[src/rtl/cmp_seq_ctrl.sv]
// Sequential magnitude comparator controller.
// Two operands are captured on a valid/ready handshake and compared one
// nibble per cycle, most-significant nibble first, using a single shared
// 4-bit comparator. The result (gt/eq/lt plus the number of nibble
// compares performed) is held until the consumer accepts it.

module cmp_seq_ctrl #(
   parameter int N_NIB      = 4,
   parameter int EARLY_EXIT = 1,
   parameter int SIGNED     = 0
) (
   input  logic                 clk,
   input  logic                 rst_n,
   input  logic                 in_valid,
   output logic                 in_ready,
   input  logic [4*N_NIB-1:0]   a,
   input  logic [4*N_NIB-1:0]   b,
   output logic                 out_valid,
   input  logic                 out_ready,
   output logic                 gt,
   output logic                 eq,
   output logic                 lt,
   output logic [3:0]           nib_cnt
);

   // Index of the most-significant nibble, where every compare starts and
   // where the sign lives when operands are two's complement.
   localparam logic [2:0] MS_IDX = 3'(N_NIB - 1);

   typedef enum logic [1:0] {
      IDLE    = 2'd0,
      COMPARE = 2'd1,
      DONE    = 2'd2
   } state_e;

   state_e                state_q, state_d;
   logic [4*N_NIB-1:0]    opA_q, opA_d;
   logic [4*N_NIB-1:0]    opB_q, opB_d;
   logic [2:0]            idx_q, idx_d;
   logic [3:0]            nibCnt_q, nibCnt_d;
   logic                  gt_q, gt_d;
   logic                  eq_q, eq_d;
   logic                  lt_q, lt_d;

   logic [3:0]            nibA;
   logic [3:0]            nibB;
   logic                  nibGt;
   logic                  nibLt;
   logic                  diffNow;
   logic                  resolved;
   logic                  firstDiff;
   logic                  lastNib;
   logic                  exitNow;

   // Shared nibble comparator: pick nibble idx of both captured operands and
   // flip the sign bit on the MS nibble in signed mode so that an unsigned
   // compare orders negative values below positive ones.
   always_comb begin
      nibA = 4'd0;
      nibB = 4'd0;
      for (int i = 0; i < N_NIB; i++) begin
         if (idx_q == 3'(i)) begin
            nibA = opA_q[4*i +: 4];
            nibB = opB_q[4*i +: 4];
         end
      end
      if ((SIGNED != 0) && (idx_q == MS_IDX)) begin
         nibA[3] = ~nibA[3];
         nibB[3] = ~nibB[3];
      end
      nibGt = (nibA > nibB);
      nibLt = (nibA < nibB);
   end

   // Compare bookkeeping: once gt or lt has been latched the result is
   // settled, so only the first differing nibble may set the flags.
   always_comb begin
      diffNow   = nibGt | nibLt;
      resolved  = gt_q | lt_q;
      firstDiff = diffNow & ~resolved;
      lastNib   = (idx_q == 3'd0);
      exitNow   = lastNib | ((EARLY_EXIT != 0) & firstDiff);
   end

   // State register.
   always_ff @(posedge clk or negedge rst_n) begin
      if (!rst_n) begin
         state_q <= IDLE;
      end else begin
         state_q <= state_d;
      end
   end

   // Next-state logic: accept in IDLE, walk nibbles in COMPARE, and wait in
   // DONE until the consumer takes the result. There is no IDLE bypass.
   always_comb begin
      state_d = state_q;
      unique case (state_q)
         IDLE: begin
            if (in_valid) begin
               state_d = COMPARE;
            end
         end
         COMPARE: begin
            if (exitNow) begin
               state_d = DONE;
            end
         end
         DONE: begin
            if (out_ready) begin
               state_d = IDLE;
            end
         end
         default: begin
            state_d = IDLE;
         end
      endcase
   end

   // Handshake outputs and result flags, all decoded from registers.
   always_comb begin
      in_ready  = (state_q == IDLE);
      out_valid = (state_q == DONE);
      gt        = gt_q;
      eq        = eq_q;
      lt        = lt_q;
      nib_cnt   = nibCnt_q;
   end

   // Datapath next values: capture and clear on acceptance, then step the
   // nibble index down while counting compares and latching the first
   // difference. eq is only declared after the LS nibble shows no difference.
   always_comb begin
      opA_d    = opA_q;
      opB_d    = opB_q;
      idx_d    = idx_q;
      nibCnt_d = nibCnt_q;
      gt_d     = gt_q;
      eq_d     = eq_q;
      lt_d     = lt_q;
      unique case (state_q)
         IDLE: begin
            if (in_valid) begin
               opA_d    = a;
               opB_d    = b;
               idx_d    = MS_IDX;
               nibCnt_d = 4'd0;
               gt_d     = 1'b0;
               eq_d     = 1'b0;
               lt_d     = 1'b0;
            end
         end
         COMPARE: begin
            nibCnt_d = nibCnt_q + 4'd1;
            if (firstDiff) begin
               gt_d = nibGt;
               lt_d = nibLt;
            end
            if (lastNib && !resolved && !diffNow) begin
               eq_d = 1'b1;
            end
            if (!exitNow) begin
               idx_d = idx_q - 3'd1;
            end
         end
         default: begin
         end
      endcase
   end

   // Datapath registers; reset clears everything so an aborted compare
   // leaves no trace in the outputs.
   always_ff @(posedge clk or negedge rst_n) begin
      if (!rst_n) begin
         opA_q    <= '0;
         opB_q    <= '0;
         idx_q    <= 3'd0;
         nibCnt_q <= 4'd0;
         gt_q     <= 1'b0;
         eq_q     <= 1'b0;
         lt_q     <= 1'b0;
      end else begin
         opA_q    <= opA_d;
         opB_q    <= opB_d;
         idx_q    <= idx_d;
         nibCnt_q <= nibCnt_d;
         gt_q     <= gt_d;
         eq_q     <= eq_d;
         lt_q     <= lt_d;
      end
   end

endmodule

[config.mk]
export PLATFORM = asap7
export DESIGN_NAME = cmp_seq_ctrl
export DESIGN_NICKNAME = d
export VERILOG_FILES = /design/src/rtl/cmp_seq_ctrl.sv
export SDC_FILE = /design/constraint.sdc
export NUM_CORES = 1
export LEC_CHECK = 0
export BUFFER_PORTS_ARGS = -buffer_cell BUFx2_ASAP7_75t_R
export CELL_PAD_IN_SITES_DETAIL_PLACEMENT = 0
export CELL_PAD_IN_SITES_GLOBAL_PLACEMENT = 1
export CORE_MARGIN = 1.5
export CORE_UTILIZATION = 45
export CORNER = BC
export DETAILED_ROUTE_END_ITERATION = 10
export PLACE_DENSITY = 0.91
export SLEW_MARGIN = 40
export SYNTH_ARGS = -nofsm -noshare
export SYNTH_HDL_FRONTEND = slang
export SYNTH_SLANG_ARGS = --single-unit
[constraint.sdc]
# times in ps, capacitances in fF
create_clock -name clk -period 281 [get_ports clk]
set_input_delay 28.1 -clock clk [delete_from_list [all_inputs] [get_ports clk]]
set_output_delay 28.1 -clock clk [all_outputs]
set_load 1 [all_outputs]
==> flow_summary.json, run 1 <==
{
  "finish.utilization_pct": 58.14,
  "cts_buffer_depth": 2,
  "grt_use_total_pct": 5.965,
  "route.final.wire_length_um": 649,
  "dieWidth_um": 11.77,
  "yosys.cell_types.count": 33,
  "timing_max_transition_violations_final": 0,
  "synth_area_um2": 34.58,
  "slew_margin_rel_pct": 48.23,
  "share_of_cells_above_drive_strength_1_pct": 33.52,
  "synth_comb_area_leader": "simple AND/OR/NAND/NOR gates",
  "hold_path.class": "input pin to async pin",
  "crit_type": "flop to flop",
  "buffer_ports.inserted": 44,
  "ys_async_sr_fraction_pct": 100.0,
  "overflow": 0,
  "first_pass_iters": 4,
  "worstSkewPairLatency_ps": 41,
  "drv_cap": 0,
  "tritoncts": "built",
  "cts-htree-levels": 2,
  "power.density_cell_area_nw_per_um2": 29780,
  "yosysWarningCount": 1,
  "synth_seq_area_share_pct": 48.23,
  "grt_max_degree": 47,
  "final.hold.worst_slack_ps": -0.1624,
  "layout_min_cycle_time_ps": 262.4,
  "core_area_um2": 75.58,
  "report.final.hold_viol_count": 1,
  "rsz_0062_raised_after_global_routing": "false",
  "synth-main-ff-cell": "DFFASRHQNx1_ASAP7_75t_R",
  "synthesized_area_divided_by_synthesized_cell_count_um2": 0.1453,
  "final.period_utilization_pct": 93.37,
  "syn_inst": 238,
  "crit_path_start_kind": "flop",
  "worst_clock_skew_ps": 4.177,
  "cts_root_buf": "BUFx2_ASAP7_75t_R",
  "worstPathArrival_ps": 303,
  "insertedDiodeCount": 0,
  "drt_drc_violations_left": 0,
  "synth_fa_ha_area_share_pct": 0,
  "status": "finished, violations left",
  "finalSetupViolations": 0,
  "floorplan.rows": 32,
  "max_slew.worst_pin.slew_ps": 165.7,
  "violations": "hold timing",
  "most-common-layout-cells": "80 x BUFx2_ASAP7_75t_R, 44 x AO21x1_ASAP7_75t_R, 44 x DFFASRHQNx1_ASAP7_75t_R, 44 x TIEHIx1_ASAP7_75t_R, 36 x NOR2x1_ASAP7_75t_R",
  "grt_pass1_wl_mm": 1.105,
  "area_growth_from_synthesis_to_layout_pct": 27.06,
  "numCtsBuffers": 5,
  "dpl.hpwl_um": 466.3,
  "pin_count": 45,
  "final_common_cell": "BUFx2_ASAP7_75t_R",
  "vias": 2549,
  "synth_compound_gate_area_share_pct": 20.78,
  "die_area_um2": 138.4,
  "design.final.nets": 391,
  "die_h_um": 11.77,
  "setup_fix_buffers_added_after_clock_tree_synthesis": 0,
  "cts.clk_slew.worst_paths_ps": 28,
  "simple_gate_fraction_of_synth_area_pct": 24.20,
  "yosys.area_share.xor_xnor_pct": 1.981,
  "route.antenna.remaining_nets": 0,
  "tns_ps": 0,
  "postCtsResizedCells": 0,
  "avgViaCountPerCell": 6.084,
  "maxClockFrequency_mhz": 3811,
  "first_global_vias": 2465,
  "post_drt_wl_per_cell_um": 1.549,
  "power.leakage_uw": 0.02051,
  "cp_max_fo": 23,
  "detail_route.iter0.violations": 75,
  "clock_sink_count": 44,
  "postCtsHoldBufs": 31,
  "cp.required_ps": 322,
  "synth-seq-cells": 44,
  "timing.critical_path.to_type": "flop",
  "start_util_pct": 45.76,
  "place.gp.congestion": 0.5130,
  "peakVddDrop_mv": 6.856
}
==> power by group <==
part           internal, uW  total (uW)  leakage [uW]  switching [uW]
Sequential              370         462       0.00499            92.0
Clock                  50.8         128      0.000511            77.1
Combinational           358         719        0.0150             360
Total                   779        1310        0.0205             529
==> synthesized netlist by cell type, drive strengths merged, types with 3 or more instances <==
| library cell | count | area, um^2 |
|---|---|---|
| OA21 | 4 | 0.4082 |
| OA211 | 4 | 0.4666 |
| AND4 | 5 | 0.5103 |
| OAI22 | 5 | 0.7290 |
| OR3 | 14 | 1.225 |
| DFFASRHQN | 44 | 16.68 |
| AND2 | 16 | 1.458 |
| OAI21 | 6 | 0.6998 |
| NAND2 | 9 | 0.8456 |
| AND3 | 6 | 0.5249 |
| OR2 | 3 | 0.2624 |
| AO21 | 45 | 3.951 |
| NOR2 | 36 | 3.149 |
| INV | 15 | 0.6853 |
| XNOR2 | 4 | 0.6853 |
| AO32 | 3 | 0.3499 |
| BUF | 11 | 0.9331 |
==> state kept, by name, summed over array words and instances, names as in the netlist <==
name,count
lt,1
eq,1
state_q,2
idx_q,3
opB_q,16
nib_cnt,4
gt,1
opA_q,16
==> stage by stage <==
stage               cells  hold WS (ps)  area, um^2  setup slack (ps)  total power, uW
CTS                   419         2.519       43.94             21.33             1309
detailed placement    381         40.21       41.00             23.13             1175
global route          419         1.024       43.94             11.05             1358
finish                419       -0.1624       43.94             18.62             1309
floorplan             281         11.20       36.46             37.15             1095
global placement      381         39.68       41.00             25.78             1167
==> worst paths after layout <==
kind | depth (start not counted) | slack (ps) | end | startpoint
worst max-delay path | 8 | 19 | state_q[1] | idx_q[1]
max in group asynchronous | 1 | 234 | nib_cnt[2] | rst_n
worst min register to register | 1 | 40 | eq | eq
worst min-delay path | 1 | -0.2 | nib_cnt[3] | rst_n
min in group clk | 3 | 3 | state_q[1] | out_ready
worst max register to register | 8 | 19 | state_q[1] | idx_q[1]
==> final cells by class <==
type	instances	area [um^2]
Fill cell	444	31.64
Sequential cell	44	16.68
Multi-Input combinational cell	167	16.26
Timing Repair Buffer	78	5.847
Tie cell	44	1.925
Tap cell	64	1.866
Inverter	15	0.6853
Clock buffer	6	0.5978
Clock inverter	1	0.08748
==> routing by layer <==
metal  share of wire, %  global-route usage, %  up-vias  routed length, um
M1                    -                      -      997                  -
M2                   40                  13.21     1385                258
M3                   47                  11.68      144                302
M4                  9.7                  2.415       23                 63
M5                  3.9                  1.948        0                 25
M6                    0                      0        0                  0
M7                    0                      0        -                  0
==> critical path, stage by stage, from the launching register on <==
cell and delay (ps):
DFFASRHQNx1_ASAP7_75t_R 46, BUFx6f_ASAP7_75t_R 22, INVx3_ASAP7_75t_R 19, OR3x1_ASAP7_75t_R 24, OA211x2_ASAP7_75t_R 32, XNOR2x1_ASAP7_75t_R 17, OR5x2_ASAP7_75t_R 48, AO21x2_ASAP7_75t_R 28
AO22x2_ASAP7_75t_R 20
==> logic make-up (layout without fill, tap and decap cells) <==
kind of cell              count (synthesis)  count (layout)
other                                     1              44
buffers and inverters                    26             100
DFF                                      44              44
AOI/OAI and AO/OA                        71              71
and+or+nand+nor                          92              92
xor gates and xnor gates                  4               4
(Power assumes the default switching activity.)
==> run 2: changes to the inputs <==
--- a/config.mk
+++ b/config.mk
@@ -6,13 +6,12 @@
 export NUM_CORES = 1
 export LEC_CHECK = 0
 export BUFFER_PORTS_ARGS = -buffer_cell BUFx2_ASAP7_75t_R
-export CELL_PAD_IN_SITES_DETAIL_PLACEMENT = 0
-export CELL_PAD_IN_SITES_GLOBAL_PLACEMENT = 1
 export CORE_MARGIN = 1.5
-export CORE_UTILIZATION = 45
+export CORE_UTILIZATION = 55
 export CORNER = BC
 export DETAILED_ROUTE_END_ITERATION = 10
-export PLACE_DENSITY = 0.91
+export PLACE_DENSITY = 0.89
+export RECOVER_POWER = 50
 export SLEW_MARGIN = 40
 export SYNTH_ARGS = -nofsm -noshare
 export SYNTH_HDL_FRONTEND = slang
==> flow_summary.json, run 2 (same netlist as run 1, synthesis figures left out) <==
{
  "status": "finished clean",
  "final_common_cell": "BUFx2_ASAP7_75t_R",
  "share_of_cells_above_drive_strength_1_pct": 33.89,
  "power.leakage_uw": 0.02048,
  "report.final.hold_viol_count": 0,
  "place_ws_ps": 24.75,
  "buffer_ports.inserted": 44,
  "layout_min_cycle_time_ps": 260.2,
  "most-common-layout-cells": "81 x BUFx2_ASAP7_75t_R, 44 x AO21x1_ASAP7_75t_R, 44 x DFFASRHQNx1_ASAP7_75t_R, 44 x TIEHIx1_ASAP7_75t_R, 36 x NOR2x1_ASAP7_75t_R",
  "start_util_pct": 58.02,
  "max_slew.worst_pin.slew_ps": 150.1,
  "cp_slowest_cell": "DFFASRHQNx1_ASAP7_75t_R",
  "detail_route.iter0.violations": 34,
  "final.period_utilization_pct": 92.61,
  "die_area_um2": 119.4,
  "grt_use_total_pct": 6.862,
  "tritoncts": "built",
  "first_global_vias": 2443,
  "first_pass_iters": 3,
  "cts_buffer_depth": 2,
  "critical_path_buf_inv_count": 1,
  "tns_ps": 0,
  "flop_to_flop_setup_slack_ps": 21,
  "die_h_um": 10.93,
  "cts_root_buf": "BUFx2_ASAP7_75t_R",
  "vias": 2530,
  "finalSetupViolations": 0,
  "grt_pass1_wl_mm": 1.114,
  "maxClockFrequency_mhz": 3843,
  "floorplan.rows": 28,
  "rsz_0062_raised_after_global_routing": "false",
  "power.density_cell_area_nw_per_um2": 29840,
  "worstSkewPairLatency_ps": 40,
  "postCtsResizedCells": 0,
  "worst_path_dominant_cell_family": "compound AO/OA/AOI/OAI gates",
  "cts-htree-levels": 2,
  "drv_cap": 0,
  "avgViaCountPerCell": 6.126,
  "worstPathArrival_ps": 298,
  "route.m3.wl_um": 324,
  "dieWidth_um": 10.93,
  "crit_type": "flop to flop",
  "post_drt_wl_per_cell_um": 1.591,
  "pin_count": 45,
  "numCtsBuffers": 5,
  "worst_slack_ps": 20.75,
  "dr_wl_m4_um": 60,
  "route.final.wire_length_um": 657,
  "core_area_um2": 59.60,
  "route.antenna.remaining_nets": 0,
  "crit_path_start_kind": "flop",
  "drt_drc_violations_left": 0,
  "crit_chain": "INVx1, NAND2x1, OA211x2, XNOR2x1, OR5x2, AO21x2, OA21x2",
  "worst_path_largest_cell_delay_ps": 62,
  "place.gp.congestion": 0.5245,
  "dpl.hpwl_um": 473.8,
  "area_growth_from_synthesis_to_layout_pct": 26.52,
  "clock_sink_count": 44,
  "cp_max_fo": 6,
  "worst_clock_skew_ps": 3.634,
  "grt_max_degree": 45,
  "slew_margin_rel_pct": 53.10,
  "timing_max_transition_violations_final": 0,
  "timing.critical_path.to_type": "flop",
  "cp.required_ps": 319,
  "design.final.nets": 392,
  "hold_path.class": "input pin to flop",
  "drt-m2-wl_um": 241,
  "insertedDiodeCount": 0,
  "cts.clk_slew.worst_paths_ps": 29,
  "peakVddDrop_mv": 5.654,
  "overflow": 0
}
-- run 2: per-layer routing --
metal | global-route usage, % | share of wire [%] | up-vias
M1 | - | - | 1000
M2 | 14.68 | 37 | 1363
M3 | 13.85 | 49 | 144
M4 | 2.512 | 9.1 | 23
M5 | 2.422 | 4.4 | 0
M6 | 0 | 0 | 0
M7 | 0 | 0 | -
-- run 2: final cells by class --
type | instances | area [um^2]
timing repair buffer | 79 | 5.876
tap | 56 | 1.633
clock buffer | 7 | 0.6124
fill | 309 | 15.85
tie | 44 | 1.925
multi-input combinational | 167 | 16.26
sequential | 44 | 16.68
inverter | 15 | 0.6853
clock inverter | 1 | 0.08748
-- run 2: worst register-to-register path, stage delays in order, from the launching register on --
cell and delay (ps):
DFFASRHQNx1_ASAP7_75t_R 62, INVx1_ASAP7_75t_R 27, NAND2x1_ASAP7_75t_R 23, OA211x2_ASAP7_75t_R 35, XNOR2x1_ASAP7_75t_R 18, OR5x2_ASAP7_75t_R 48
AO21x2_ASAP7_75t_R 28, OA21x2_ASAP7_75t_R 19
-- run 2: worst paths after layout --
| kind | startpoint | end | cells after the start |
|---|---|---|---|
| min | out_ready | state_q[1] | 3 |
| max in group asynchronous | rst_n | opA_q[3] | 1 |
| min reg2reg | eq | eq | 1 |
| max reg2reg | idx_q[0] | idx_q[1] | 7 |
| max | idx_q[0] | idx_q[1] | 7 |
| min in group asynchronous | rst_n | opB_q[14] | 1 |
-- run 2: power breakdown --
part           internal, uW  switching [uW]  total [uW]
clock network          47.1            76.0         123
logic                   358             360         718
registers               370            94.4         465
-- run 2: stage by stage --
step                      util [%]  hold WS (ps)  total power, uW  instances  area (um^2)
final                        73.41         2.571             1306        413        43.75
after global placement       68.44         39.73             1163        374        40.79
after CTS                    73.41         2.695             1303        413        43.75
after floorplan                  -         11.20             1095        281        36.46
after detailed placement     68.44         39.81             1175        374        40.79
after global routing         73.41         1.111             1347        413        43.75
-- run 2: timing repair --
item | CTS | global route
setup buffers | 0 | 0
hold buffers | 31 | 0
endpoints found under the hold margin | 31 | 0
==> run 3: changes to the inputs <==
--- a/config.mk
+++ b/config.mk
@@ -5,12 +5,13 @@
 export SDC_FILE = /design/constraint.sdc
 export NUM_CORES = 1
 export LEC_CHECK = 0
+export ABC_AREA = 1
 export BUFFER_PORTS_ARGS = -buffer_cell BUFx2_ASAP7_75t_R
 export CORE_MARGIN = 1.5
 export CORE_UTILIZATION = 55
 export CORNER = BC
 export DETAILED_ROUTE_END_ITERATION = 10
-export PLACE_DENSITY = 0.89
+export PLACE_DENSITY = 0.88
 export RECOVER_POWER = 50
 export SLEW_MARGIN = 40
 export SYNTH_ARGS = -nofsm -noshare
==> flow_summary.json, run 3 <==
{
  "tns_ps": 0,
  "seqPwrFrac_pct": 28.0,
  "final_cells": 468,
  "insertedDiodeCount": 0,
  "grt_use_total_pct": 6.575,
  "first_pass_iters": 2,
  "die_h_um": 11.56,
  "detail_route.iter0.violations": 71,
  "dpl.hpwl_um": 520.4,
  "max_slew.worst_pin.slew_ps": 145.9,
  "ys_async_sr_fraction_pct": 100.0,
  "most-common-layout-cells": "81 x BUFx2_ASAP7_75t_R, 73 x NOR2x1_ASAP7_75t_R, 44 x DFFASRHQNx1_ASAP7_75t_R, 44 x TIEHIx1_ASAP7_75t_R, 37 x AO21x1_ASAP7_75t_R",
  "yosysWarningCount": 1,
  "synth_top_cells_by_count": "73 x NOR2x1_ASAP7_75t_R, 44 x DFFASRHQNx1_ASAP7_75t_R, 37 x AO21x1_ASAP7_75t_R, 28 x INVx1_ASAP7_75t_R, 22 x NAND2x1_ASAP7_75t_R",
  "core_area_um2": 71.41,
  "topRoutingLayerUsed": "M5",
  "maxClockFrequency_mhz": 3814,
  "vias": 2704,
  "top_count_cell_post_synth": "NOR2x1_ASAP7_75t_R",
  "final.period_utilization_pct": 93.31,
  "synth_seq_area_share_pct": 41.42,
  "crit_type": "flop to flop",
  "design.final.nets": 441,
  "crit_path_start_kind": "flop",
  "synth.area.top_cells": "DFFASRHQNx1_ASAP7_75t_R 41%, NOR2x1_ASAP7_75t_R 16%, AO21x1_ASAP7_75t_R 8.0%",
  "swShare_pct": 49.65,
  "drt-m2-wl_um": 255,
  "floorplan.rows": 31,
  "power.leakage_uw": 0.02303,
  "cp_max_fo": 8,
  "drt_drc_violations_left": 0,
  "grt_pass1_wl_mm": 1.183,
  "status": "finished clean",
  "cts_root_buf": "BUFx2_ASAP7_75t_R",
  "timing_max_transition_violations_final": 0,
  "peakVddDrop_mv": 10.82,
  "synth.largest_area_cell": "DFFASRHQNx1_ASAP7_75t_R",
  "netSwitchingPower_uw": 888.3,
  "drv_cap": 0,
  "route.final.wire_length_um": 692,
  "clock_power_share_pct": 7.0,
  "first_global_vias": 2604,
  "power.density_cell_area_nw_per_um2": 36330,
  "pin_count": 45,
  "final_common_cell": "BUFx2_ASAP7_75t_R",
  "route.antenna.remaining_nets": 0,
  "worst_clock_skew_ps": 4.869,
  "area_growth_from_synthesis_to_layout_pct": 22.30,
  "clock_sink_count": 44,
  "fraction_of_power_consumed_by_combinational_cells_pct": 65.0,
  "synth_area_um2": 40.27,
  "grt_max_degree": 45,
  "place.detailed.instances": 428,
  "worstPathArrival_ps": 290,
  "avgViaCountPerCell": 5.778,
  "dr_wl_m4_um": 66,
  "yosys.cell_types.count": 28,
  "hold_path.class": "input pin to flop",
  "start_util_pct": 56.39,
  "cts.clk_slew.worst_paths_ps": 32,
  "layout_min_cycle_time_ps": 262.2,
  "post_drt_wl_per_cell_um": 1.479,
  "synth-seq-cells": 44,
  "place.gp.congestion": 0.5282,
  "report.final.hold_viol_count": 0,
  "synth-main-ff-cell": "DFFASRHQNx1_ASAP7_75t_R",
  "overflow": 0,
  "route.m3.wl_um": 341,
  "cts_buffer_depth": 2,
  "die_area_um2": 133.5,
  "power.internal_uw": 900.8,
  "buffer_ports.inserted": 44,
  "timing.critical_path.to_type": "flop",
  "slew_margin_rel_pct": 54.41,
  "tritoncts": "built",
  "postCtsResizedCells": 0,
  "rsz_0062_raised_after_global_routing": "false",
  "numCtsBuffers": 5,
  "syn_inst": 287,
  "netlist.area_leader.share_pct": 41.42,
  "worstSkewPairLatency_ps": 42,
  "share_of_cells_above_drive_strength_1_pct": 29.06,
  "synthesized_area_divided_by_synthesized_cell_count_um2": 0.1403,
  "cp.required_ps": 308,
  "final.fill_count": 357,
  "finalSetupViolations": 0,
  "cts-htree-levels": 2,
  "dieWidth_um": 11.56
}
==> run 3: worst paths after layout <==
path                            startpoint       end  slack (ps)  cells past startpoint
worst max-delay path              idx_q[2]  idx_q[0]          19                     10
worst min-delay path                  b[4]  opB_q[4]           7                      3
worst max register to register    idx_q[2]  idx_q[0]          19                     10
worst min register to register          eq        eq          48                      2
max in group asynchronous            rst_n  opB_q[2]         239                      1
min in group asynchronous            rst_n  opA_q[6]           7                      1
==> run 3: through the flow <==
step | setup WS [ps] | power [uW] | hold slack (ps) | area, um^2 | util (%)
after floorplan | 31.77 | 1583 | 11.20 | 42.15 | -
after global placement | 30.34 | 1644 | 42.82 | 46.20 | 64.70
after detailed placement | 26.65 | 1662 | 42.98 | 46.20 | 64.70
after CTS | 20.30 | 1796 | 6.324 | 49.25 | 68.97
after global routing | 8.426 | 1859 | 4.738 | 49.25 | 68.97
final | 18.80 | 1789 | 7.026 | 49.25 | 68.97
==> run 3: worst max-delay path: stages, from the launching register on <==
cell	delay, ps
DFFASRHQNx1_ASAP7_75t_R	72
NAND2x2_ASAP7_75t_R	41
NOR3x1_ASAP7_75t_R	16
NOR2x1_ASAP7_75t_R	15
NAND2x2_ASAP7_75t_R	12
XNOR2x1_ASAP7_75t_R	20
NAND2x2_ASAP7_75t_R	15
OAI21x1_ASAP7_75t_R	11
AOI21x1_ASAP7_75t_R	20
NAND2x1_ASAP7_75t_R	10
NAND2x1_ASAP7_75t_R	11
==> run 3: power by group through the flow <==
stage | clock network [uW] | logic, uW | registers [uW]
after CTS | 127 | 1170 | 502
final | 125 | 1160 | 501
after detailed placement | 0 | 1150 | 508
after global routing | 134 | 1220 | 510
after global placement | 0 | 1140 | 508
after floorplan | 0 | 1100 | 479
==> run 3: routing by layer <==
| metal | up-vias | global-route usage, % |
|---|---|---|
| M6 | 0 | 0 |
| M3 | 126 | 13.17 |
| M4 | 26 | 2.305 |
| M1 | 1092 | - |
| M2 | 1460 | 14.45 |
| M7 | - | 0 |
| M5 | 0 | 2.226 |
==> run 3: final cells by class <==
type / instances / area (um^2) / share of cell area, %
clock buffers: 6 / 0.5395 / 1.095
clock inverters: 2 / 0.1750 / 0.3552
inverters: 30 / 1.356 / 2.753
multi-input cells: 201 / 20.97 / 42.57
flip-flops and latches: 44 / 16.68 / 33.87
well taps: 62 / 1.808 / 3.671
tie cells: 44 / 1.925 / 3.908
repair buffers: 79 / 5.803 / 11.78
==> run 3: kinds of logic (layout without fill, tap and decap cells) <==
kind of cell | after synthesis | after routing | synth area share, %
other | 1 | 44 | 0.1086
flip-flops | 44 | 44 | 41.42
AND/OR/NAND/NOR | 134 | 134 | 34.36
buffers and inverters | 41 | 117 | 6.445
XOR/XNOR | 8 | 8 | 3.259
AO/OA/AOI/OAI | 59 | 59 | 14.41
==> run 3: timing repair <==
action,4_1_cts,5_1_grt
hold buffers,32,0
setup buffers,0,0
endpoints found under the hold margin,32,0
